`src/rtl/hsid_pkg.sv`:
```
// Shared definitions for the vector-stream sequencer.
//   HSID_DATA_WIDTH      default element width
//   HSID_HSP_BANDS_WIDTH default band-count width
//   OUT_BUF_DEPTH        entries in the result output buffer
//   OUT_BUF_CNT_W        width of the output buffer occupancy count
//   seq_state_e          sequencer FSM states
package hsid_pkg;

    localparam int unsigned HSID_DATA_WIDTH      = 16;
    localparam int unsigned HSID_HSP_BANDS_WIDTH = 8;

    localparam int unsigned OUT_BUF_DEPTH = 2;
    localparam int unsigned OUT_BUF_CNT_W = $clog2(OUT_BUF_DEPTH + 1);

    typedef enum logic [2:0] {
        StIdle,
        StStart,
        StFeed,
        StWait,
        StDone
    } seq_state_e;

endpackage

```
`src/rtl/vctr_strm_skid.sv`:
```
// Small valid/ready output buffer (OUT_BUF_DEPTH entries, FIFO order).
//   clk, rst_n          clock, asynchronous active-low reset
//   in_valid/in_data    write side; in_ready high when an entry is free or one leaves this cycle
//   out_valid/out_data  oldest entry; out_ready pops it
//   count               current occupancy
module vctr_strm_skid import hsid_pkg::*; #(
    parameter int unsigned DATA_WIDTH = HSID_DATA_WIDTH
) (
    input  logic                     clk,
    input  logic                     rst_n,
    input  logic                     in_valid,
    input  logic [DATA_WIDTH-1:0]    in_data,
    output logic                     in_ready,
    output logic                     out_valid,
    output logic [DATA_WIDTH-1:0]    out_data,
    input  logic                     out_ready,
    output logic [OUT_BUF_CNT_W-1:0] count
);

    localparam int unsigned PtrW = (OUT_BUF_DEPTH > 1) ? $clog2(OUT_BUF_DEPTH) : 1;

    logic [DATA_WIDTH-1:0]    mem_q [OUT_BUF_DEPTH];
    logic [PtrW-1:0]          rd_ptr_q, wr_ptr_q;
    logic [OUT_BUF_CNT_W-1:0] count_q;
    logic                     push, pop;

    function automatic logic [PtrW-1:0] ptr_inc(input logic [PtrW-1:0] p);
        if (p == PtrW'(OUT_BUF_DEPTH - 1)) begin
            return '0;
        end
        return p + PtrW'(1);
    endfunction

    assign out_valid = (count_q != '0);
    assign out_data  = mem_q[rd_ptr_q];
    // A full buffer may still accept when its head leaves in the same cycle.
    assign in_ready  = (count_q < OUT_BUF_CNT_W'(OUT_BUF_DEPTH)) | out_ready;
    assign push      = in_valid & in_ready;
    assign pop       = out_valid & out_ready;
    assign count     = count_q;

    always_ff @(posedge clk or negedge rst_n) begin
        if (!rst_n) begin
            rd_ptr_q <= '0;
            wr_ptr_q <= '0;
            count_q  <= '0;
        end else begin
            if (push) begin
                wr_ptr_q <= ptr_inc(wr_ptr_q);
            end
            if (pop) begin
                rd_ptr_q <= ptr_inc(rd_ptr_q);
            end
            if (push && !pop) begin
                count_q <= count_q + OUT_BUF_CNT_W'(1);
            end else if (pop && !push) begin
                count_q <= count_q - OUT_BUF_CNT_W'(1);
            end
        end
    end

    // Storage needs no reset; occupancy gates visibility.
    always_ff @(posedge clk) begin
        if (push) begin
            mem_q[wr_ptr_q] <= in_data;
        end
    end

endmodule

```
`src/rtl/vctr_strm_seq.sv`:
```
// Vector-stream sequencer: runs a job of job_vctrs vector pairs through an
// external datapath, feeding both source streams jointly and returning results.
//   clk, rst_n                   clock, asynchronous active-low reset
//   job_start/job_vctrs/job_length  job request (length 0 means 2**HSP_BANDS_WIDTH)
//   busy, job_done, vctr_idx     job status
//   s1_*, s2_*                   source streams (valid/ready)
//   m_*                          result stream (valid/ready)
//   dp_*                         datapath control, push and pop ports
module vctr_strm_seq import hsid_pkg::*; #(
    parameter int unsigned DATA_WIDTH      = HSID_DATA_WIDTH,
    parameter int unsigned HSP_BANDS_WIDTH = HSID_HSP_BANDS_WIDTH,
    parameter int unsigned VCTR_CNT_WIDTH  = 8
) (
    input  logic                       clk,
    input  logic                       rst_n,
    input  logic                       job_start,
    input  logic [VCTR_CNT_WIDTH-1:0]  job_vctrs,
    input  logic [HSP_BANDS_WIDTH-1:0] job_length,
    output logic                       busy,
    output logic                       job_done,
    output logic [VCTR_CNT_WIDTH-1:0]  vctr_idx,
    input  logic                       s1_valid,
    input  logic [DATA_WIDTH-1:0]      s1_data,
    output logic                       s1_ready,
    input  logic                       s2_valid,
    input  logic [DATA_WIDTH-1:0]      s2_data,
    output logic                       s2_ready,
    output logic                       m_valid,
    output logic [DATA_WIDTH-1:0]      m_data,
    input  logic                       m_ready,
    output logic                       dp_v1_en,
    output logic [DATA_WIDTH-1:0]      dp_v1,
    output logic                       dp_v2_en,
    output logic [DATA_WIDTH-1:0]      dp_v2,
    input  logic                       dp_v1_full,
    input  logic                       dp_v2_full,
    output logic                       dp_out_en,
    input  logic [DATA_WIDTH-1:0]      dp_out,
    input  logic                       dp_out_empty,
    output logic [HSP_BANDS_WIDTH-1:0] dp_vector_length,
    output logic                       dp_start,
    input  logic                       dp_done,
    input  logic                       dp_idle,
    input  logic                       dp_ready
);

    // One bit wider so a zero length field can count to 2**HSP_BANDS_WIDTH.
    localparam int unsigned CntW = HSP_BANDS_WIDTH + 1;

    seq_state_e                 state_q;
    logic [HSP_BANDS_WIDTH-1:0] length_q;
    logic [CntW-1:0]            len_q;
    logic [VCTR_CNT_WIDTH-1:0]  vctrs_q;
    logic [VCTR_CNT_WIDTH-1:0]  vctr_idx_q;
    logic [CntW-1:0]            in_cnt_q;
    logic [CntW-1:0]            out_cnt_q;
    logic                       inflight_q;

    logic                       in_feed;
    logic                       push;
    logic                       m_pop;
    logic [CntW-1:0]            job_len_dec;
    logic [CntW-1:0]            out_cnt_nxt;
    logic [OUT_BUF_CNT_W-1:0]   buf_count;
    logic [2:0]                 buf_pending;
    logic                       buf_in_ready;
    logic                       unused_sigs;

    always_comb begin
        job_len_dec = {1'b0, job_length};
        if (job_length == '0) begin
            job_len_dec = {1'b1, {HSP_BANDS_WIDTH{1'b0}}};
        end
    end

    assign in_feed = (state_q == StFeed);

    // Joint handshake: an element is taken from both sources or from neither.
    assign push = in_feed & s1_valid & s2_valid & ~dp_v1_full & ~dp_v2_full & (in_cnt_q < len_q);

    assign s1_ready = push;
    assign s2_ready = push;
    assign dp_v1_en = push;
    assign dp_v2_en = push;
    assign dp_v1    = s1_data;
    assign dp_v2    = s2_data;

    assign m_pop = m_valid & m_ready;

    // Pop the datapath only if the word returning next cycle is sure to find a slot.
    assign buf_pending = 3'(buf_count) + 3'(inflight_q) - 3'(m_pop);
    assign dp_out_en   = (state_q != StIdle) & ~dp_out_empty
                       & (buf_pending < 3'(OUT_BUF_DEPTH));

    assign out_cnt_nxt = out_cnt_q + CntW'(in_feed & m_pop);

    assign busy             = (state_q != StIdle);
    assign job_done         = (state_q == StDone);
    assign dp_start         = (state_q == StStart);
    assign vctr_idx         = vctr_idx_q;
    assign dp_vector_length = length_q;

    always_ff @(posedge clk or negedge rst_n) begin
        if (!rst_n) begin
            state_q    <= StIdle;
            length_q   <= '0;
            len_q      <= '0;
            vctrs_q    <= '0;
            vctr_idx_q <= '0;
            in_cnt_q   <= '0;
            out_cnt_q  <= '0;
            inflight_q <= 1'b0;
        end else begin
            inflight_q <= dp_out_en;
            if (push) begin
                in_cnt_q <= in_cnt_q + CntW'(1);
            end
            if (in_feed) begin
                out_cnt_q <= out_cnt_nxt;
            end

            unique case (state_q)
                StIdle: begin
                    if (job_start) begin
                        length_q   <= job_length;
                        len_q      <= job_len_dec;
                        vctrs_q    <= job_vctrs;
                        vctr_idx_q <= '0;
                        in_cnt_q   <= '0;
                        out_cnt_q  <= '0;
                        state_q    <= (job_vctrs != '0) ? StStart : StDone;
                    end
                end
                StStart: begin
                    if (dp_ready) begin
                        in_cnt_q  <= '0;
                        out_cnt_q <= '0;
                        state_q   <= StFeed;
                    end
                end
                StFeed: begin
                    if (out_cnt_nxt == len_q) begin
                        state_q <= StWait;
                    end
                end
                StWait: begin
                    if (dp_idle) begin
                        if (vctr_idx_q + VCTR_CNT_WIDTH'(1) == vctrs_q) begin
                            state_q <= StDone;
                        end else begin
                            vctr_idx_q <= vctr_idx_q + VCTR_CNT_WIDTH'(1);
                            state_q    <= StStart;
                        end
                    end
                end
                StDone: begin
                    state_q <= StIdle;
                end
                default: begin
                    state_q <= StIdle;
                end
            endcase
        end
    end

    vctr_strm_skid #(
        .DATA_WIDTH (DATA_WIDTH)
    ) u_out_buf (
        .clk       (clk),
        .rst_n     (rst_n),
        .in_valid  (inflight_q),
        .in_data   (dp_out),
        .in_ready  (buf_in_ready),
        .out_valid (m_valid),
        .out_data  (m_data),
        .out_ready (m_ready),
        .count     (buf_count)
    );

    // dp_done carries no extra information here; buffer space is guaranteed by dp_out_en.
    assign unused_sigs = dp_done ^ buf_in_ready;

endmodule

```
`config.mk`:
```
export PLATFORM = ihp-sg13g2
export DESIGN_NAME = vctr_strm_seq
export DESIGN_NICKNAME = d
export VERILOG_FILES = /design/src/rtl/hsid_pkg.sv /design/src/rtl/vctr_strm_skid.sv /design/src/rtl/vctr_strm_seq.sv
export SDC_FILE = /design/constraint.sdc
export NUM_CORES = 1
export LEC_CHECK = 0
export BUFFER_PORTS_ARGS = -buffer_cell sg13g2_buf_1
export CAP_MARGIN = 40
export CORE_UTILIZATION = 50
export CTS_CLUSTER_SIZE = 4
export DETAILED_ROUTE_END_ITERATION = 6
export PLACE_DENSITY = 0.78
export SYNTH_ARGS = -nofsm -noshare
export SYNTH_HDL_FRONTEND = slang
export SYNTH_SLANG_ARGS = --single-unit
```
`constraint.sdc`:
```
create_clock -name clk -period 4.6 [get_ports clk]
set_clock_uncertainty 0.1 [all_clocks]
set_input_delay 0.23 -clock clk [delete_from_list [all_inputs] [get_ports clk]]
set_output_delay 0.23 -clock clk [all_outputs]
set_load 0.02 [all_outputs]
```
==> impl_results.md, run 1 <==
* Status: finished, violations left
* Violated checks: fanout limit
* # fillers at 817
* Worst Max-Slew Pin Slew at between 0.4 and 0.5 ns
* CTS HTree Levels at 4
* Arrival time at the worst endpoint at around 1.6 ns
* Layout area overhead at 15.9%
* Mapped Area at 8400 um^2
* Clk Latency, worst-skew pair at between 0.3 and 0.4 ns
* Mapped Cells at between 400 and 500
* Post-synthesis register bit count at 83
* Final antenna-violating net count at 0
* Pin count of the biggest net entering global routing at 17
* Port Buffer Count at just over 80
* Critical Path End Type: primary output
* Slew Limit Fails at 0
* Synth unique cells at 36
* Critical path's top delay family: simple AND/OR/NAND/NOR gates
* Fin Hold WS at around 0.012 ns
* Die height at 165 um
* First-pass GRT wire length at about 24000 um
* Max-Cap Viols at 0
* FP Rows at 33
* Final HPWL DP at ~11000 um
* Final Util at 60.5%
* Metal3 WL at between 6000 and 7000 um
* Pwr per Cell Area at 289 nW/um^2
* Final net count at 671
* Synth Flop Type: dfrbpq_1
* Sum Neg Setup Slack at 0 ns
* Ant. Diodes at 0
* CTS tree: built
* Tap Cells at 0
* Metal2 wire length at just over 8000 um
* Multi-input logic area at 3630 um^2
* Register area at 4070 um^2
* Drt first pass iters at 4
* Ports at 149
* CTS sink cnt at between 80 and 90
* DRC violation count after routing at 0
* Die width at 165 um
* Most numerous cell on the critical path: buf_1
* Setup CP Type: register to primary output
* Setup violations, final at 0
* Final period util at 42.1%
* Unrepaired setup endpoints after global routing: no
* TritonCTS Buffers at 17
* Worst EP required at around 4.3 ns
* CP Max Fanout at 8
* Die ar. at ~27000 um^2
* Max VDD drop at 3490 uV
* Commonest non-fill, non-tap cells in the layout: buf_1, dfrbpq_1, mux2_1
* Vias at 3640
* Initial antenna violation count at 0
* Vias in the first global route at about 3800
* Routability cong. at about 0.5
* Layout cell share with drive strength beyond 1 at between 3 and 4%
* Leak Pwr at about 460 nW
* Reg clk slew, reported paths at 0.04 ns
* Fmax at roughly 0.52 GHz
* Max incr delay on CP at between 0.2 and 0.25 ns
* PnR Total Power at around 2.8 mW
* Total GRT Usage at 7.61%
* Crit path launch type: register
* Crit-path slowest cell: dfrbpq_1
* Hold Fails Final Rpt at 0
* GRT Residual Overflow at 0
* Buf/Inv on CP at 2
* Core Region at ~16000 um^2
* Starting Density at between 50 and 60%
* Wire length on Metal4 at roughly 440 um
* Post-DR vias/cell at 6.01
* CTS Buffer Depth at 2
* Final min period at between 1.5 and 2 ns
* Most common cell after layout, fill and taps aside: buf_1
* YS warnings at 1
* Rel. slew slack at 83.8%
* Pins over their fanout limit at 1
* Mean area per synthesized cell at around 18 um^2
* Root buf cell: buf_4
* Hold crit path type: input port to register
* Drt total wl at ~15000 um
* Crit-path cells: or2_1, nor2_2, and4_1, nand3_1, a21oi_2, buf_1, buf_1
* DR WL/cell at 24.6 um
* DRT iter0 DRCs at approximately 160
* Sequential area share after synthesis at 48.4%
==> repair_timing <==
action                    CTS  global route
setup buffers               0             0
hold endpoints to repair   33             3
resized for setup           0             0
hold buffers               25             2
==> worst paths after layout <==
check / startpoint / endpoint / slack [ns] / depth (start not counted)
worst max-delay path: state_q[0]$_DFFE_PN0P_ / dp_v2_en / 2.66 / 7
worst min-delay path: dp_out[2] / u_out_buf.mem_q[1][2]$_DFFE_PP_ / 0.01 / 2
worst max register to register: vctr_idx[2]$_DFFE_PN0P_ / vctr_idx[0]$_DFFE_PN0P_ / 2.80 / 7
worst min register to register: u_out_buf.rd_ptr_q$_DFFE_PN0P_ / u_out_buf.rd_ptr_q$_DFFE_PN0P_ / 0.19 / 1
max in group asynchronous: rst_n / vctrs_q[1]$_DFFE_PN0P_ / 3.54 / 4
min in group asynchronous: rst_n / len_q[7]$_DFFE_PN0P_ / 0.03 / 1
==> sequential cells by signal (all words and copies together), names as in the netlist <==
signal / count
state_q: 3
in_cnt_q: 9
len_q: 2
vctr_idx: 8
inflight_q: 1
dp_vector_length: 7
u_out_buf.mem_q: 32
u_out_buf.rd_ptr_q: 1
u_out_buf.count: 2
vctrs_q: 8
out_cnt_q: 9
u_out_buf.wr_ptr_q: 1
==> per-stage QoR <==
stage                     area [um^2]  worst slack (ns)  cells
after CTS                        9710              2.65    604
final                            9740              2.66    606
after global routing             9740              2.53    606
after detailed placement         8830              2.78    549
after global placement           8830              2.85    549
after floorplan                  8630              3.10    509
==> cells in the mapped netlist (7+ instances only) <==
library cell | number | area share [%]
nor2_1 | 21 | 1.8
xnor2_1 | 14 | 2.4
mux2_1 | 67 | 14
xor2_1 | 12 | 2.1
nor3_1 | 22 | 2.4
dfrbpq_1 | 83 | 48
a21oi_1 | 10 | 1.1
inv_1 | 23 | 1.5
nand2b_1 | 8 | 0.86
nor2b_1 | 13 | 1.4
nand4_1 | 9 | 1.2
nand3_1 | 17 | 1.8
buf_1 | 58 | 5.0
nand2_1 | 24 | 2.1
o21ai_1 | 29 | 3.1
and3_1 | 9 | 1.4
nor4_1 | 7 | 0.91
==> worst reg2reg max path: cells and delay by family, from the launching register on <==
family,cells,stage delay (ns)
AO/OA/AOI/OAI,2,0.45
flip-flops,1,0.26
AND/OR/NAND/NOR,5,0.86
==> routing by layer <==
metal   GRT usage [%]  share of wire (%)  vias to the layer above
Metal2           19.4                 55                     1649
Metal4          0.338                2.9                        0
Metal1              -                  -                     1891
Metal3           11.6                 42                      100
Metal5              0                  0                        -
==> cell families (layout without fill, tap and decap cells) <==
kind of cell           Yosys count  count (layout)  share of synthesized area [%]
AND/OR/NAND/NOR                156             156                           17.6
buffers and inverters           90             187                           8.27
flip-flops                      83              83                           48.4
multiplexers                    67              67                           14.5
AO/OA/AOI/OAI                   55              55                           6.71
XOR/XNOR                        26              26                           4.49
other                            1              32                         0.0864
==> power breakdown <==
part | switching, mW | internal [mW]
Sequential | 0.147 | 1.35
Combinational | 0.432 | 0.415
Clock | 0.195 | 0.270
==> final cells by class <==
| class | instances | area share (%) |
|---|---|---|
| repair buffers | 134 | 12.5 |
| inverters | 23 | 1.29 |
| tie cells | 32 | 2.38 |
| clock inverters | 13 | 0.727 |
| clock buffers | 17 | 4.02 |
| flip-flops and latches | 83 | 41.8 |
| multi-input cells | 304 | 37.3 |
Note: power is estimated with default switching activity, not from simulation.
==> run 2, diff against run 1 <==
Settings changed: CORE_UTILIZATION 50 to 48.
Clock period 4.6 ns to 1.6 ns, I/O delays scaled along.
==> run 2 against run 1 <==
Against the previous run: largest cell class unchanged; cell area up 6.1%; sequential share of layout area fell by 2.3 points; cell count is 7.9% higher; critical path depth is the same; sequential power grew to 2.9 times the previous value; setup slack lost 2.6 ns; the run still ends with fanout limit unresolved.
==> impl_results.md, run 2 (synthesis gave the netlist of run 1 again) <==
* Hold crit path type: input port to primary output (was input port to register)
* Hold Fails Final Rpt at 0 (unchanged)
* Max FFs per register at 32 (unchanged)
* # fillers at 828 (was 817)
* Worst Setup SP: state_q[2]$_DFFE_PN0P_ (was state_q[0]$_DFFE_PN0P_)
* FP Rows at 34 (was 33)
* Initial antenna violation count at 0 (unchanged)
* Pins over their fanout limit at 1 (unchanged)
* First-pass GRT wire length at 25100 um (was 23600 um)
* Die height at 167 um (was 165 um)
* Max-Cap Viols at 0 (unchanged)
* Most flops, register: u_out_buf.mem_q (unchanged)
* Clk Latency, worst-skew pair at 0.34 ns (was 0.33 ns)
* Vias in the first global route at 3868 (was 3757)
* Setup violations, final at 0 (unchanged)
* CTS HTree Levels at 4 (unchanged)
* CTS sink cnt at 83 (unchanged)
* Layout cell share with drive strength beyond 1 at 8.26% (was 3.96%)
* Worst Max-Slew Pin Slew at 0.375 ns (was 0.406 ns)
* Post-DR vias/cell at 5.80 (was 6.01)
* Design area at 10300 um^2 (was 9740 um^2)
* Wire length on Metal4 at 676 um (was 437 um)
* Cells on worst reg2reg path at 7 (unchanged)
* Ant. Diodes at 0 (unchanged)
* Slew Limit Fails at 0 (unchanged)
* Die ar. at 28000 um^2 (was 27100 um^2)
* CTS tree: built (unchanged)
* Reg clk slew, reported paths at 0.04 ns (about the same)
* CP Max Fanout at 4 (was 8)
* Worst hold start: s2_data[10] (was dp_out[2])
* Starting Density at 49.5% (was 52.2%)
* Fin Hold WS at 0.0600 ns (was 0.0117 ns)
* Pwr per Cell Area at 801 nW/um^2 (was 289 nW/um^2)
* Pin count of the biggest net entering global routing at 17 (unchanged)
* Ports at 149 (unchanged)
* Root buf cell: buf_4 (unchanged)
* Hold-critical path depth at 0 (was 2)
* Rel. slew slack at 85.1% (was 83.8%)
* Max VDD drop at 10800 uV (was 3490 uV)
* Placement Setup Slack at -0.0350 ns (was 2.78 ns)
* Metal3 WL at 6520 um (was 6330 um)
* Reg2reg end: state_q[0]$_DFFE_PN0P_ (was vctr_idx[0]$_DFFE_PN0P_)
* Final period util at a little over nine tenths
* Critical Path End Type: primary output (unchanged)
* Dpl cell area at 9030 um^2 (was 8830 um^2)
* Most common cell after layout, fill and taps aside: buf_1 (unchanged)
* Final min period at between 1.5 and 2 ns
* Setup CP Type: register to primary output (unchanged)
* Leak Pwr at 490 nW (was 459 nW)
* Metal2 wire length at 8910 um (was 8160 um)
* Final antenna-violating net count at 0 (unchanged)
* Status: finished, violations left (unchanged)
* Port Buffer Count at 83 (unchanged)
* RR Startpoint: u_out_buf.count[1]$_DFFE_PN0P_ (was vctr_idx[2]$_DFFE_PN0P_)
* Routability cong. at 0.503 (was 0.500)
* Commonest non-fill, non-tap cells in the layout: buf_1, dfrbpq_1, mux2_1 (unchanged)
* Fmax at 0.647 GHz
* Worst EP required at 1.42 ns (was 4.27 ns)
* Crit path launch type: register (unchanged)
* Top Layer Used: Metal5 (was Metal4)
* Arrival time at the worst endpoint at 1.36 ns (was 1.61 ns)
* CTS Buffer Depth at 2 (unchanged)
* DR WL/cell at 24.7 um (was 24.6 um)
* Vias at 3792 (was 3640)
* Violated checks: fanout limit (unchanged)
* Final HPWL DP at 11700 um (was 11300 um)
* Layout area overhead at 22.9% (was 15.9%)
* Die width at 167 um (was 165 um)
* R2r setup slk at 0.07 ns (was 2.80 ns)
* Top flop regs: u_out_buf.mem_q x32, in_cnt_q x9, out_cnt_q x9 (unchanged)
* Unrepaired setup endpoints after global routing: yes (was no)
* DRT iter0 DRCs at 201 (was 163)
* Tap Cells at 0 (unchanged)
* Core Region at 17000 um^2 (was 16100 um^2)
* TritonCTS Buffers at 17 (unchanged)
* Drt total wl at 16100 um (was 14900 um)
* Total GRT Usage at 7.76% (was 7.61%)
* Drt first pass iters at 4 (unchanged)
* Final net count at 719 (was 671)
* GRT Residual Overflow at 0 (unchanged)
* Hold Crit Endpoint: dp_v2[10] (was u_out_buf.mem_q[1][2]$_DFFE_PP_)
* Final worst setup slack at 0.0555 ns (was 2.66 ns)
* DRC violation count after routing at 0 (unchanged)
run 2: cell types whose count changed in the layout (fill, tap and decap cells not counted), sizes merged:
cell and change:
buf +37, dlygate4sd3 +11
run 2: cell type report:
cell class,instances,area (um^2),share of cell area [%]
clock buffer,17,392,3.79
clock inverter,13,70.8,0.685
inverter,23,129,1.25
multi-input combinational,304,3670,35.6
sequential,83,4080,39.5
tie,32,232,2.25
timing repair buffer,182,1760,17.0
run 2: worst max path at each step:
stage          depth (start not counted)                      end  slack (ns)
2_1_floorplan                         10   state_q[2]$_DFFE_PN0P_         0.1
3_3_place_gp                           7  vctr_idx[5]$_DFFE_PN0P_        0.02
3_5_place_dp                           8  vctr_idx[5]$_DFFE_PN0P_       -0.04
4_1_cts                                9  vctr_idx[5]$_DFFE_PN0P_       0.002
5_1_grt                                7                 dp_v2_en       -0.07
6_report                               7                 dp_v2_en        0.06
run 2: critical path, stage by stage, from the launching register on:
cell	delay [ns]
dfrbpq_2	0.19
or2_1	0.13
nor2_2	0.09
and4_1	0.19
nand3_1	0.11
a21oi_2	0.12
buf_2	0.12
buf_8	0.08
run 2: power breakdown:
group,internal [mW],switching (mW)
Combinational,1.30,1.35
Sequential,3.89,0.389
Clock,0.778,0.561
run 2: layer usage:
layer	vias up	track usage (%)
Metal4	4	0.423
Metal5	-	0
Metal3	110	11.2
Metal2	1693	20.6
Metal1	1985	-
run 2: repair_timing:
item,CTS,global route
endpoints found under the setup margin,13,15
resized for setup,3,19
gates cloned,0,0
setup buffers,4,11
pin swaps,3,12
hold buffers,38,0
endpoints found under the hold margin,60,0
run 2: per-stage QoR:
step | util, % | power, mW | instances | setup TNS, ns
final | 60.9 | 8.27 | 654 | 0
after global routing | 60.9 | 8.69 | 654 | -0.279
after detailed placement | 53.2 | 6.81 | 573 | -0.169
after CTS | 59.9 | 8.26 | 644 | 0
after floorplan | - | 6.14 | 509 | 0
after global placement | 53.2 | 6.72 | 573 | 0
==> run 3, diff against run 2 <==
Settings changed: REMOVE_ABC_BUFFERS set to 1.
==> run 3 against run 2 <==
Against the previous run: the flow still finishes with violations (fanout limit); cell count is 0.76% higher; sequential share of layout area is 0.081 points higher; fmax is 1.4% lower; critical path depth is 1 higher; global-route usage is 0.72 points higher; sequential cell count stayed put; clock-buffer cell count stayed put; non-clock buffer count is 5 higher; via count is 4.6% higher.
==> impl_results.md, run 3 (synthesis gave the netlist of run 1 again) <==
* Pwr per Cell Area at 807 nW/um^2 (was 801 nW/um^2)
* Drt first pass iters at 4 (unchanged)
* Arrival time at the worst endpoint at 1.68 ns (was 1.36 ns)
* Vias in the first global route at 4203 (was 3868)
* Ports at 149 (unchanged)
* Final worst setup slack at 0.0339 ns (was 0.0555 ns)
* CP Max Fanout at 3 (was 4)
* Global routing's busiest layer: Metal2 (unchanged)
* Core Region at 17000 um^2 (unchanged)
* Root buf cell: buf_4 (unchanged)
* Tap Cells at 0 (unchanged)
* Unrepaired setup endpoints after global routing: yes (unchanged)
* Final net count at 724 (was 719)
* Violated checks: fanout limit (unchanged)
* Design area at 10300 um^2 (about the same)
* Metal3 WL at 7230 um (was 6520 um)
* Most common cell after layout, fill and taps aside: buf_1 (unchanged)
* CTS Buffer Depth at 2 (unchanged)
* Starting Density at 49.5% (unchanged)
* Post-DR vias/cell at 6.02 (was 5.80)
* Hold Fails Final Rpt at 0 (unchanged)
* CTS sink cnt at 83 (unchanged)
* Max FFs per register at 32 (unchanged)
* Pins over their fanout limit at 1 (unchanged)
* Ant. Diodes at 0 (unchanged)
* Drt total wl at 17600 um (was 16100 um)
* Most numerous cell on the critical path: nand3_1
* Setup violations, final at 0 (unchanged)
* Metal2 usage in global routing at 21.5% (was 20.6%)
* Setup CP Type: register to register (was register to primary output)
* Worst EP required at 1.72 ns (was 1.42 ns)
* Max incr delay on CP at 0.22 ns (was 0.19 ns)
* DR WL/cell at 26.7 um (was 24.7 um)
* Final min period at 1.57 ns (was 1.54 ns)
* CTS HTree Levels at 4 (unchanged)
* Leak Pwr at 484 nW (was 490 nW)
* DRT iter0 DRCs at 241 (was 201)
* Fin Hold WS at 0.0601 ns (was 0.0600 ns)
* Crit-path slowest cell: a221oi_1 (was dfrbpq_2)
* Total GRT Usage at 8.48% (was 7.76%)
* Port Buffer Count at 83 (unchanged)
* Max VDD drop at 13600 uV (was 10800 uV)
* PnR Total Power at 8.33 mW (was 8.27 mW)
* Commonest non-fill, non-tap cells in the layout: buf_1, dfrbpq_1, mux2_1 (unchanged)
* Wire length on Metal4 at 546 um (was 676 um)
* Final HPWL DP at 12700 um (was 11700 um)
* Fmax at 0.639 GHz (was 0.647 GHz)
* Crit path launch type: register (unchanged)
* Reg clk slew, reported paths at 0.04 ns (about the same)
* Die ar. at 28000 um^2 (unchanged)
* Rel. slew slack at 82.8% (was 85.1%)
* Layout area overhead at 22.8% (was 22.9%)
* Metal3 Resource Use GR at 12.4% (was 11.2%)
* Initial antenna violation count at 0 (unchanged)
* Final antenna-violating net count at 0 (unchanged)
* Dpl cell area at 8990 um^2 (was 9030 um^2)
* Routability cong. at 0.513 (was 0.503)
* Vias at 3966 (was 3792)
* Die height at 167 um (unchanged)
* First-pass GRT wire length at 27300 um (was 25100 um)
* Slew Limit Fails at 0 (unchanged)
* Die width at 167 um (unchanged)
* Critical Path End Type: register (was primary output)
* GRT Residual Overflow at 0 (unchanged)
* Clk Latency, worst-skew pair at 0.33 ns (was 0.34 ns)
* Top flop regs: u_out_buf.mem_q x32, in_cnt_q x9, out_cnt_q x9 (unchanged)
* Max-Cap Viols at 0 (unchanged)
* Metal4 Use GR at 0.114% (was 0.423%)
* Most flops, register: u_out_buf.mem_q (unchanged)
* Crit-path cells: nor2b_2, o21ai_1, a22oi_1, buf_1, nand3_1, a221oi_1, nand3_1, mux2_1 (was or2_1, nor2_2, and4_1, nand3_1, a21oi_2, buf_2, buf_8)
* FP Rows at 34 (unchanged)
* TritonCTS Buffers at 17 (unchanged)
* Pin count of the biggest net entering global routing at 17 (unchanged)
* Layout cell share with drive strength beyond 1 at 8.19% (was 8.26%)
* Placement Setup Slack at 0.0264 ns (was -0.0350 ns)
* Non-Filler Instances at 659 (was 654)
* DRC violation count after routing at 0 (unchanged)
* Status: finished, violations left (unchanged)
* Worst Max-Slew Pin Slew at 0.431 ns (was 0.375 ns)
* Hold crit path type: input port to primary output (unchanged)
* Final period util at 97.9% (was 96.5%)
* CTS tree: built (unchanged)
* Metal2 wire length at 9290 um (was 8910 um)
* Placed insts at 567 (was 573)
run 3: layer usage:
layer / up-vias / share of wire, %
Metal1: 1998 / -
Metal2: 1819 / 53
Metal3: 118 / 41
Metal4: 31 / 3.1
Metal5: - / 2.9
run 3: metrics by stage:
step,setup TNS [ns],utilization (%)
final,0,60.8
after global routing,-0.836,60.8
after global placement,0,53.0
after CTS,0,59.5
after detailed placement,0,53.0
after floorplan,-0.0230,-
run 3: report_power, final:
group / internal, mW / switching (mW)
Combinational: 1.33 / 1.35
Clock: 0.778 / 0.577
Sequential: 3.89 / 0.402
Total: 6.00 / 2.33
run 3: worst max-delay path, delay by kind of cell (launching register included):
kind	cells	cell delay [ns]
AO/OA/AOI/OAI	3	0.47
multiplexers	1	0.17
flip-flops	1	0.19
AND/OR/NAND/NOR	3	0.40
buffers and inverters	1	0.11
run 3: final timing paths:
path	start	endpoint	slack, ns	cells after the start
max in group asynchronous	rst_n	u_out_buf.count[0]$_DFFE_PN0P_	0.60	4
worst min register to register	u_out_buf.wr_ptr_q$_DFFE_PN0P_	u_out_buf.wr_ptr_q$_DFFE_PN0P_	0.20	1
worst min-delay path	s2_data[7]	dp_v2[7]	0.06	0
worst max-delay path	dp_vector_length[0]$_DFFE_PN0P_	in_cnt_q[7]$_DFF_PN0_	0.03	8
worst max register to register	dp_vector_length[0]$_DFFE_PN0P_	in_cnt_q[7]$_DFF_PN0_	0.03	8
min in group asynchronous	rst_n	in_cnt_q[0]$_DFF_PN0_	0.37	2
run 3: area by class of cell:
cell class | instances | area [um^2]
Tie cell | 32 | 232
Sequential cell | 83 | 4080
Clock buffer | 17 | 392
Clock inverter | 13 | 70.8
Inverter | 23 | 127
Multi-Input combinational cell | 304 | 3670
Fill cell | 848 | 6640
Timing Repair Buffer | 187 | 1750
run 3: timing repair:
| action | CTS | global route |
|---|---|---|
| gates resized for setup | 6 | 17 |
| pin swaps | 2 | 18 |
| hold endpoints to repair | 55 | 2 |
| hold buffers | 37 | 1 |
| setup endpoints to repair | 4 | 17 |
| setup buffers | 3 | 23 |
